===== src/rtl/mac_sipo_rx.sv =====
// mac_sipo_rx: reassembles two-byte frames from the MAC serializer into
// 16-bit words and buffers them in a small FIFO drained by valid/ready.
// Frames are delimited by the serializer load strobe (ld): the low byte
// follows one cycle after ld and the high byte follows two cycles after ld.
module mac_sipo_rx #(
  parameter int DEPTH = 4,
  parameter int CNT_W = 8
) (
  input  logic                     clk,
  input  logic                     rst_n,
  input  logic                     ld,
  input  logic [7:0]               q,
  output logic [15:0]              word,
  output logic                     word_valid,
  input  logic                     word_ready,
  output logic                     overflow,
  input  logic                     clr_err,
  output logic [CNT_W-1:0]         drop_cnt,
  output logic [$clog2(DEPTH):0]   level
);

  localparam int AW = $clog2(DEPTH);
  localparam int LW = AW + 1;

  typedef enum logic [1:0] {IDLE, LO, HI} state_t;

  state_t          state_q, state_d;
  logic [7:0]      lo_q, lo_d;
  logic [LW-1:0]   wptr_q, wptr_d;
  logic [LW-1:0]   rptr_q, rptr_d;
  logic [LW-1:0]   level_q, level_d;
  logic            valid_q, valid_d;
  logic            ovf_q, ovf_d;
  logic [CNT_W-1:0] drop_q, drop_d, drop_base;
  logic [15:0]     mem_q [DEPTH];

  logic            push, abort, pop, full, wr_en, ovf_evt;
  logic [15:0]     push_word;

  // Frame framing FSM: capture low byte, then push {high, low} on the high byte.
  always_comb begin
    // NOTE: every signal driven here gets a default first so no latch is inferred.
    state_d   = state_q;
    lo_d      = lo_q;
    push      = 1'b0;
    abort     = 1'b0;
    push_word = {q, lo_q};
    case (state_q)
      IDLE: begin
        if (ld) state_d = LO;
      end
      LO: begin
        lo_d = q;
        if (ld) begin
          // Serializer reloaded before the high byte: the frame is lost.
          abort   = 1'b1;
          state_d = LO;
        end else begin
          state_d = HI;
        end
      end
      HI: begin
        push    = 1'b1;
        state_d = ld ? LO : IDLE;
      end
      default: state_d = IDLE;
    endcase
  end

  // FIFO pointer/occupancy update and error bookkeeping.
  always_comb begin
    full    = (level_q == LW'(DEPTH));
    pop     = valid_q && word_ready;
    // A full FIFO still accepts a word when the head leaves in the same cycle.
    wr_en   = push && (!full || pop);
    ovf_evt = push && full && !pop;

    wptr_d  = wptr_q + LW'(wr_en);
    rptr_d  = rptr_q + LW'(pop);
    level_d = level_q;
    if (wr_en && !pop)      level_d = level_q + LW'(1);
    else if (!wr_en && pop) level_d = level_q - LW'(1);
    valid_d = (level_d != '0);

    // Events in the clearing cycle win over clr_err.
    ovf_d     = (ovf_q & ~clr_err) | ovf_evt;
    drop_base = clr_err ? '0 : drop_q;
    drop_d    = drop_base;
    if (abort && (drop_base != '1)) drop_d = drop_base + CNT_W'(1);
  end

  // Control state registers.
  always_ff @(posedge clk or negedge rst_n) begin
    // NOTE: sequential state uses non-blocking assignments so all flops update together.
    if (!rst_n) begin
      state_q <= IDLE;
      lo_q    <= '0;
      wptr_q  <= '0;
      rptr_q  <= '0;
      level_q <= '0;
      valid_q <= 1'b0;
      ovf_q   <= 1'b0;
      drop_q  <= '0;
    end else begin
      state_q <= state_d;
      lo_q    <= lo_d;
      wptr_q  <= wptr_d;
      rptr_q  <= rptr_d;
      level_q <= level_d;
      valid_q <= valid_d;
      ovf_q   <= ovf_d;
      drop_q  <= drop_d;
    end
  end

  // FIFO storage write.
  always_ff @(posedge clk) begin
    // NOTE: storage is not reset; entries are only visible through valid pointers.
    if (wr_en) mem_q[wptr_q[AW-1:0]] <= push_word;
  end

  // Head word is forced to zero when empty so reset shows word=0.
  assign word       = valid_q ? mem_q[rptr_q[AW-1:0]] : 16'h0000;
  assign word_valid = valid_q;
  assign overflow   = ovf_q;
  assign drop_cnt   = drop_q;
  assign level      = level_q;

endmodule


===== config.mk =====
export PLATFORM = ihp-sg13g2
export DESIGN_NAME = mac_sipo_rx
export DESIGN_NICKNAME = d
export VERILOG_FILES = /design/src/rtl/mac_sipo_rx.sv
export SDC_FILE = /design/constraint.sdc
export NUM_CORES = 1
export LEC_CHECK = 0
export BUFFER_PORTS_ARGS = -buffer_cell sg13g2_buf_2
export CAP_MARGIN = 5
export CORE_MARGIN = 22
export CORE_UTILIZATION = 45
export DETAILED_ROUTE_END_ITERATION = 6
export PLACE_DENSITY = 0.65
export SYNTH_ARGS = -nofsm -noshare
export SYNTH_HDL_FRONTEND = slang
export SYNTH_SLANG_ARGS = --single-unit

===== constraint.sdc =====
create_clock -name clk -period 1.4 [get_ports clk]
set_clock_uncertainty 0.1 [all_clocks]
set_input_delay 0.35 -clock clk [delete_from_list [all_inputs] [get_ports clk]]
set_output_delay 0.35 -clock clk [all_outputs]
set_load 0.1 [all_outputs]

==> Word level (Yosys, flattened, before mapping) <==
Memories as Yosys holds them, arrays and structs flattened.
Cells that the tools add are included.
Widths: inputs -> output; s select.
{ "totals": {"reg_bits": 29, "latch_bits": 0, "mem_bits_rw": 64, "romBits": 0, "input_bits": 13, "output_inout_bits": 29, "word_cells": 49, "memories": 1} }
{ "mem_list": {"columns": ["name", "depth", "word_bits", "rd", "rd_ports_with_merged_regs", "write_ports", "line", "text"], "rows": [
  ["mem_q", 4, 16, 1, 0, 1, "35", "logic [15:0] mem_q [DEPTH];"]
]} }
{ "op_classes": {"addsub": 5, "multipliers": 0, "div": 0, "magnitude_cmp": 0, "n_eq_ne": 5, "shift": 0, "n_mux": 14, "bitwise_logic": 3, "n_reduce_logical": 13} }
{ "op_table": {"columns": ["operator", "count"], "rows": [
  ["$mux 16", 1],
  ["$mux 8", 2],
  ["$add 8x1->8 const B", 1],
  ["$ne 8x8->1 const B", 1],
  ["$logic_and 1x1->1", 7],
  ["$add 3x1->3", 2],
  ["$mux 1", 6],
  ["$mux 3", 2],
  ["$pmux 2 s3", 1],
  ["$mux 2", 2],
  ["$add 3x1->3 const B", 1],
  ["$eq 3x3->1 const B", 1],
  ["$logic_not 1->1", 3],
  ["$reduce_bool 3->1", 1],
  ["$sub 3x1->3 const B", 1],
  ["$eq 2x1->1 const B", 1],
  ["$eq 2x2->1 const B", 1],
  ["$logic_not 2->1", 1],
  ["$ne 2x2->1 const B", 1],
  ["$and 1x1->1", 1],
  ["$logic_or 1x1->1", 1],
  ["$not 1->1", 1],
  ["$or 1x1->1", 1]
]} }

==> Longest topological paths before layout <==
Gate-level depths: netlist of run 1.
{ "logic_depth": {"ltp_word": 9, "depth_mapped": 7, "ltp_nobuf": 4} }

==> Worst setup path before layout of run 1 <==
OpenSTA, ideal clock, no wires.
{ "synth_timing": {"kind": "flip-flop to output port", "start": "register valid_q (netlist: word_valid)", "end": "output word[10]", "arrival_time_ns": 1.151, "t_required_ns": 0.950, "path_slack_ns": -0.201, "path_stages_with_launch": 4, "n_path_buf": 2, "path_cell_list": "dfrbpq_1 > buf_8 > buf_1 > and2_1"} }
{ "synth_between": {"elab_chain_cells": 1} }
{ "synth_rtl": {"columns": ["item", "line", "text"], "rows": [
  ["start, declared", "32", "logic valid_q, valid_d;"],
  ["start signal, assigned", "110", "valid_q <= valid_d;"],
  ["$mux 16", "123", "assign word = valid_q ? mem_q[rptr_q[AW-1:0]] : 16'h0000;"],
  ["end, declared", "13", "output logic [15:0] word,"]
]} }
No other way between the ends.

==> Final worst setup path of run 1 <==
{ "layout_timing": {"start": "register rptr_q[0]", "end": "output word[0]"} }
{ "layout_between": {"elab_chain_cells": 2} }
{ "layout_rtl": {"columns": ["item", "line", "text"], "rows": [
  ["start, declared", "30", "logic [LW-1:0] rptr_q, rptr_d;"],
  ["start signal, assigned", "108", "rptr_q <= rptr_d;"],
  ["$mem_v2 4x16", null, null],
  ["$mux 16", "123", null]
]} }
No other way between the ends.

==> out/qor.txt, run 1 <==
synthesized instance count - 298
actual slew at the worst max-slew pin - 270 ps
max-slew headroom at the worst pin - 0.892
most common cell after layout, fill and taps aside - dfrbpq_1
WL/cell - 26.9 um
power per cell area - 1330 nW/um^2
TNS Setup - -2730 ps
initial antenna violation count - 0
Hold Worst Slack - 41.5 ps
Max Cap Viol - 0
crit path cell chain - buf_4, mux4_1, and2_1, buf_16
Antenna diodes - 0
CTS root buffer - buf_4
Data arrival, critical path - 1140 ps
drt via density - 5.73
Overflow after GRT - 0
Ys Warns - 1
Design Area, Final - 9570 sq um
area grow syn2layout - 25.7%
tap cells - 0
Final Cycle Share - 1.14
most frequent cells in the layout - 86 x dfrbpq_1, 72 x mux2_1, 64 x tiehi
Die Span X - 174 um
largest net degree at the start of global routing - 17
io pins - 42
placed cell area - 9060 sq um
status - complete, but fails checks
Inserted Clock Buffers - 17
cell area after synthesis - 7610 sq um
RSZ-0062 raised after global routing - yes
fmax - 0.629 GHz
Avg Inst Size Synth - 25.5 sq um
Std-Cell Rows - 34
Total Routing Usage GR - 0.0565
endpoints failing setup - 16
share of cells above drive strength 1 - 0.202
H-Tree Depth - 4
predominant post-synthesis flop cell - dfrbpq_1
CTS tree - done
type of the tightest min-delay check - primary input to register
dpl ws - 2.89 ps
CP peak stage delay - 220 ps
worst skew pair latency - 340 ps
Die Y - 174 um
failing checks - fanout limit, setup timing
vias in the first global route - 2836
vias - 2551
fin cells - 445
reg2reg setup slack - 100 ps
antenna-violating nets left - 0
FF/Latch Area - 4470 sq um
Setup WS post-layout - -190 ps
die area - 30300 sq um
max-fanout violation count - 1
WL final - 12000 um
Detail Placement HPWL - 9080 um
clock slew at reported path FFs - 40 ps
cell total after placement - 412
sequential fraction of the synthesis area - 0.586
Hold Vio Cnt, Final - 0
Core Util, Final - 0.574
# hold bufs at CTS - 0
CP startpoint kind - register
Fillers - 840
drt initial violations - 102
CP Class - register to primary output
DR DRC count - 0
Power, Total - 12.7 mW
# clock sinks - 91
global-route wire length before repair - 19100 um
area of the multi-input gates - 2840 sq um
LEAKAGE - 518 nW
DR pass1 iterations - 4
synthesized flop and latch total - 91
Placeable Area - 16700 sq um
Final min period - 1590 ps
# nets final - 446
placer congestion estimate - 0.490
Worst Setup End Kind - primary output
max-slew violations - 0
Starting Density - 0.457
PortBufs - 41
Max Buffers Root-to-Sink - 2
Peak VDD IR - 9.71 mV
worst-path fanout max - 4
Crit path required time - 950 ps
count of cell types in the netlist - 32
CP max-delay cell - dfrbpq_2
-- cells in the mapped netlist (2+ instances only) --
| master | number | area, sq um |
|---|---|---|
| nor2b_1 | 2 | 18.1 |
| and4_1 | 2 | 29.0 |
| mux2_1 | 72 | 1310 |
| nor4_1 | 4 | 43.5 |
| nand3b_1 | 2 | 25.4 |
| buf_4 | 4 | 58.1 |
| a21oi_1 | 8 | 72.6 |
| nand3_1 | 6 | 54.4 |
| xnor2_1 | 7 | 102 |
| mux4_1 | 16 | 610 |
| or2_1 | 4 | 36.3 |
| and2_1 | 20 | 181 |
| a22oi_1 | 2 | 21.7 |
| nand2b_1 | 2 | 18.1 |
| nor2_1 | 8 | 58.1 |
| o21ai_1 | 4 | 36.3 |
| nand4_1 | 4 | 43.5 |
| inv_1 | 9 | 49.0 |
| nor3_1 | 6 | 54.4 |
| buf_1 | 7 | 50.8 |
| buf_8 | 5 | 118 |
| nand2_1 | 4 | 29.0 |
| dfrbpq_1 | 91 | 4460 |
-- state kept, by name (all words and copies together), names as in the netlist --
register / cells
mem_q: 64
drop_cnt: 8
lo_q: 8
level: 3
rptr_q: 2
state_q: 2
wptr_q: 2
overflow: 1
word_valid: 1
-- metal layers --
metal   routed length (um)  track usage
Metal2                6700        0.145
Metal3                5230       0.0879
Metal4                  46            0
Metal5                   0            0
-- cell type report --
type	instances	area share
Clock buffer	26	0.0478
Timing Repair Buffer	71	0.132
Inverter	9	0.00512
Tie cell	64	0.0485
Sequential cell	91	0.467
Clock inverter	5	0.00284
Multi-Input combinational cell	179	0.296
-- cells by family (layout without fill, tap and decap cells) --
kind of cell | after synthesis | count (layout) | synth area share
flops | 91 | 91 | 0.586
mux | 88 | 88 | 0.252
simple gates | 68 | 68 | 0.0839
buf+inv | 27 | 111 | 0.0434
compound gates | 16 | 16 | 0.0207
xor+xnor | 7 | 7 | 0.0134
other cells | 1 | 64 | 0.000954
-- report_power, final --
group          internal [mW]  switching [mW]
Clock                  0.945           0.659
Combinational           3.00            2.68
Sequential              4.94           0.451
-- path summary, 6_finish.rpt --
kind,from,to,cells past startpoint
worst max-delay path,rptr_q[0],word[0],4
worst min-delay path,ld,state_q[1],2
worst max register to register,level[1],mem_q[3][12],5
worst min register to register,overflow,overflow,2
max in group asynchronous,rst_n,lo_q[7],2
min in group asynchronous,rst_n,drop_cnt[7],1
-- worst max-delay path: cells and delay by family, from the launching register on --
| kind | cells | cell delay (ps) |
|---|---|---|
| AND/OR/NAND/NOR | 1 | 120 |
| flip-flops | 1 | 220 |
| multiplexers | 1 | 220 |
| buffers and inverters | 2 | 230 |
-- what timing repair did --
| action | CTS | global route |
|---|---|---|
| setup buffers | 2 | 0 |
| endpoints found under the setup margin | 16 | 16 |
| pin swaps | 1 | 0 |
| resized for setup | 4 | 1 |
(Power assumes the default switching activity.)
==> run 2, diff against run 1 <==
--- a/config.mk
+++ b/config.mk
@@ -7,10 +7,12 @@
 export LEC_CHECK = 0
 export BUFFER_PORTS_ARGS = -buffer_cell sg13g2_buf_2
 export CAP_MARGIN = 5
+export CORE_ASPECT_RATIO = 1.4
 export CORE_MARGIN = 22
 export CORE_UTILIZATION = 45
 export DETAILED_ROUTE_END_ITERATION = 6
 export PLACE_DENSITY = 0.65
+export RECOVER_POWER = 25
 export SYNTH_ARGS = -nofsm -noshare
 export SYNTH_HDL_FRONTEND = slang
 export SYNTH_SLANG_ARGS = --single-unit
==> run 2 against run 1 <==
The flow still finishes with violations (fanout limit, setup timing); power grew 8.7%; non-clock buffer count down 3; clock-buffer cell count up 1; worst setup slack improved by 43 ps; fmax increased by 2.8%; critical path depth stayed put; cell count is 0.45% lower; hold slack better by 46 ps; largest cell class unchanged; largest power group unchanged.
==> out/qor.txt, run 2 (same netlist as run 1, synthesis figures left out) <==
Std-Cell Rows - 40
tap cells - 0
fmax - 0.646 GHz
CTS root buffer - buf_8
# hold bufs at CTS - 0
sw power - 3.95 mW
endpoints failing setup - 16
antenna-violating nets left - 0
DR WL Metal4 - 168 um
fin cells - 443
sequential power share - 0.394
Sw Share - 0.286
global-route wire length before repair - 20000 um
Die Y - 198 um
worst skew pair latency - 290 ps
power per cell area - 1380 nW/um^2
Total Routing Usage GR - 0.0612
crit path to - word[4]
LEAKAGE - 500 nW
Hold Vio Cnt, Final - 0
Setup WS post-layout - -147 ps
status - complete, but fails checks
share of cells above drive strength 1 - 0.217
placer congestion estimate - 0.491
dpl ws - 46.7 ps
die area - 30500 sq um
failing checks - fanout limit, setup timing
drt initial violations - 157
# nets final - 443
WL Metal3 - 5090 um
Starting Density - 0.460
area of the multi-input gates - 2840 sq um
Max Buffers Root-to-Sink - 2
PortBufs - 41
Overflow after GRT - 0
most common cell after layout, fill and taps aside - dfrbpq_1
Metal2 wire length - 7530 um
Antenna diodes - 0
Final Cycle Share - 1.11
Hold Worst Slack - 87.6 ps
most frequent cells in the layout - 86 x dfrbpq_1, 72 x mux2_1, 64 x tiehi
DR DRC count - 0
Die Span X - 154 um
largest net degree at the start of global routing - 17
actual slew at the worst max-slew pin - 278 ps
Inserted Clock Buffers - 17
Fillers - 799
CTS tree - done
Max Cap Viol - 0
Detail Placement HPWL - 9750 um
crit path from - rptr_q[0]
Int Pwr - 9.84 mW
Design Area, Final - 10000 sq um
number of flip-flops under the largest register name - 64
clock slew at reported path FFs - 30 ps
initial antenna violation count - 0
Critical R2R Launch - level[1]
H-Tree Depth - 4
DR pass1 iterations - 4
worst-path fanout max - 8
Peak VDD IR - 13.5 mV
vias in the first global route - 2766
reg2reg setup slack - 120 ps
R2R cell count - 5
Data arrival, critical path - 1100 ps
max-slew headroom at the worst pin - 0.889
CP Class - register to primary output
Final min period - 1550 ps
area grow syn2layout - 31.6%
placed cell area - 9100 sq um
cell total after placement - 410
WL final - 12800 um
FF/Latch Area - 4470 sq um
Comb power frac - 0.419
Worst Setup End Kind - primary output
Placeable Area - 16500 sq um
type of the tightest min-delay check - primary input to register
# clock sinks - 91
WL/cell - 28.9 um
Power, Total - 13.8 mW
io pins - 42
RR Endpoint - mem_q[2][0]
CP startpoint kind - register
max-slew violations - 0
max-fanout violation count - 1
Clock power frac - 0.188
drt via density - 5.78
RSZ-0062 raised after global routing - yes
Crit path required time - 950 ps
vias - 2562
-- run 2: power groups by stage --
stage | sequential, mW | combinational [mW] | clock, mW
global route | 5.53 | 6.03 | 2.73
CTS | 5.45 | 5.85 | 2.64
detailed placement | 5.47 | 5.75 | 0
finish | 5.43 | 5.77 | 2.59
floorplan | 5.46 | 3.25 | 0
global placement | 5.44 | 5.71 | 0
-- run 2: per-stage QoR --
step / setup TNS, ps / utilization
detailed placement: 0 / 0.550
global placement: 0 / 0.550
global route: -2790 / 0.605
finish: -1850 / 0.605
floorplan: 0 / -
CTS: -2310 / 0.605
-- run 2: final cells by class --
type	instances	area share
clock inverter	5	0.00272
timing repair buffer	68	0.134
sequential	91	0.446
inverter	9	0.00489
clock buffer	27	0.0821
multi-input combinational	179	0.284
tie	64	0.0464
-- run 2: how the worst min path moves through the flow --
| stage | start | end | slack (ps) | cells after the start |
|---|---|---|---|---|
| global route | ld | state_q[1] | 70 | 2 |
| detailed placement | overflow | overflow | 190 | 2 |
| finish | ld | state_q[1] | 90 | 2 |
| floorplan | wptr_q[1] | wptr_q[1] | 180 | 1 |
| global placement | rptr_q[1] | rptr_q[1] | 190 | 1 |
| CTS | ld | state_q[1] | 70 | 2 |
-- run 2: critical path, stage by stage (launching register included) --
cell	delay, ps
dfrbpq_2	240
buf_16	110
mux4_1	240
and2_2	120
buf_16	90
-- run 2: routing by layer --
metal | part of all wire | vias up | GRT usage
Metal5 | 0 | - | 0
Metal4 | 0.013 | 0 | 0
Metal3 | 0.40 | 34 | 0.0882
Metal2 | 0.59 | 1155 | 0.166
Metal1 | - | 1373 | -
-- run 2: what timing repair did --
action	4_1_cts	5_1_grt
pin swaps	9	3
cloned	0	0
hold endpoints to repair	0	0
setup buffers	1	0
gates resized for setup	9	0
endpoints found under the setup margin	16	16
==> run 3, diff against run 2 <==
--- a/config.mk
+++ b/config.mk
@@ -9,10 +9,10 @@
 export CAP_MARGIN = 5
 export CORE_ASPECT_RATIO = 1.4
 export CORE_MARGIN = 22
-export CORE_UTILIZATION = 45
+export CORE_UTILIZATION = 58
 export DETAILED_ROUTE_END_ITERATION = 6
-export PLACE_DENSITY = 0.65
-export RECOVER_POWER = 25
+export PLACE_DENSITY = 0.81
+export RECOVER_POWER = 100
 export SYNTH_ARGS = -nofsm -noshare
 export SYNTH_HDL_FRONTEND = slang
 export SYNTH_SLANG_ARGS = --single-unit
==> run 3 against run 2 <==
The run still ends with fanout limit, setup timing unresolved; clock power down 38%; sequential cell count is the same; utilization up 14 points; fmax down 3.0%; first-iteration DRC count decreased by 25%; register-to-register slack got worse by 120 ps; clock-buffer cell count is the same; routed wire length fell by 5.2%; power decreased by 8.4%; worst setup slack got worse by 48 ps; cell count grew 1.1%; cell area decreased by 4.6%.
==> out/qor.txt, run 3 (same netlist as run 1, synthesis figures left out) <==
DR DRC count - 0
Die Y - 180 um
worst skew pair latency - 340 ps
CTS tree - done
# clock sinks - 91
Hold Vio Cnt, Final - 0
reg2reg setup slack - 0 ps
DR pass1 iterations - 4
vias in the first global route - 2809
die area - 25300 sq um
clock slew at reported path FFs - 30 ps
Crit path max-delay family - flip-flops
CP Class - register to primary output
power per cell area - 1320 nW/um^2
Data arrival, critical path - 1150 ps
PortBufs - 41
Die Span X - 141 um
Crit path required time - 950 ps
Inserted Clock Buffers - 17
H-Tree Depth - 4
endpoints failing setup - 17
CP startpoint kind - register
Placeable Area - 12800 sq um
Hold Worst Slack - 48.8 ps
Min-Delay Startpoint - ld
worst-path fanout max - 8
Final Cycle Share - 1.14
TNS Setup - -2610 ps
RSZ-0062 raised after global routing - yes
Worst Setup End Kind - primary output
Hold Path Depth - 2
initial antenna violation count - 0
placer congestion estimate - 0.500
Fillers - 488
area of the multi-input gates - 2830 sq um
share of cells above drive strength 1 - 0.188
Peak VDD IR - 10.9 mV
Starting Density - 0.596
LEAKAGE - 286 nW
CP max-delay cell - dfrbpq_2
most common cell after layout, fill and taps aside - dfrbpq_1
FF/Latch Area - 4460 sq um
RR Endpoint - mem_q[3][14]
antenna-violating nets left - 0
type of the tightest min-delay check - primary input to register
CP peak stage delay - 230 ps
tap cells - 0
Max Buffers Root-to-Sink - 2
area grow syn2layout - 25.6%
max-slew violations - 0
fmax - 0.627 GHz
crit path cell chain - buf_8, mux4_1, and2_1, buf_16
crit path buf inv count - 2
failing checks - fanout limit, setup timing
Std-Cell Rows - 35
status - complete, but fails checks
drt initial violations - 118
drt via density - 5.79
Antenna diodes - 0
max-slew headroom at the worst pin - 0.894
Hold EP - state_q[1]
Setup WS post-layout - -195 ps
actual slew at the worst max-slew pin - 266 ps
number of flip-flops under the largest register name - 64
CTS root buffer - buf_4
WL final - 12100 um
R2R cell count - 5
io pins - 42
Overflow after GRT - 0
Max Cap Viol - 0
Total Routing Usage GR - 0.0703
most frequent cells in the layout - 89 x dfrbpq_1, 72 x mux2_1, 64 x tiehi
Final min period - 1600 ps
# nets final - 448
WL/cell - 27.1 um
vias - 2596
Critical R2R Launch - level[1]
Detail Placement HPWL - 9530 um
global-route wire length before repair - 19200 um
largest net degree at the start of global routing - 17
max-fanout violation count - 1
[run 3: changes by cell type in the layout (fill, tap and decap cells not counted), sizes merged]
cell  before  now
buf       95  100
[run 3: stage by stage]
step / util / std cells / worst slack [ps] / total power, mW / area, sq um
4_1_cts: 0.750 / 448 / -213 / 12.7 / 9570
5_1_grt: 0.749 / 448 / -266 / 13.1 / 9550
6_report: 0.749 / 448 / -195 / 12.6 / 9550
2_1_floorplan: - / 361 / 9.87 / 8.70 / 8100
3_3_place_gp: 0.706 / 415 / 14.5 / 10.9 / 9010
3_5_place_dp: 0.706 / 415 / 26.1 / 11.0 / 9010
[run 3: where the power goes]
part           total, mW  switching, mW  internal (mW)
Clock               1.60          0.647          0.952
Sequential          5.40          0.463           4.93
Combinational       5.63           2.68           2.96
Total               12.6           3.79           8.84
[run 3: final cells by class]
type / count / share of cell area
tie: 64 / 0.0486
multi-input combinational: 179 / 0.296
clock inverter: 5 / 0.00285
sequential: 91 / 0.467
inverter: 9 / 0.00513
timing repair buffer: 73 / 0.132
clock buffer: 27 / 0.0486
[run 3: repair_timing]
item / CTS / global route
hold buffers: 0 / 0
endpoints found under the hold margin: 0 / 0
setup buffers: 1 / 0
setup endpoints to repair: 16 / 16
gates resized for setup: 7 / 0
pin swaps: 0 / 0
cloned: 0 / 0
[run 3: metal layers]
layer	vias to the layer above	GRT usage	wire length, um
Metal1	1384	-	-
Metal2	1164	0.195	7010
Metal3	48	0.0994	4800
Metal4	0	0	312
Metal5	-	0	0
[run 3: worst max path at each step]
stage / cells after the start / slack (ps) / end / start
3_3_place_gp: 6 / 10 / mem_q[3][13] / word_ready
2_1_floorplan: 4 / 10 / word[10] / rptr_q[1]
3_5_place_dp: 6 / 30 / mem_q[3][14] / word_ready
5_1_grt: 4 / -270 / word[1] / rptr_q[0]
6_report: 4 / -200 / word[15] / rptr_q[0]
4_1_cts: 4 / -210 / word[1] / rptr_q[0]
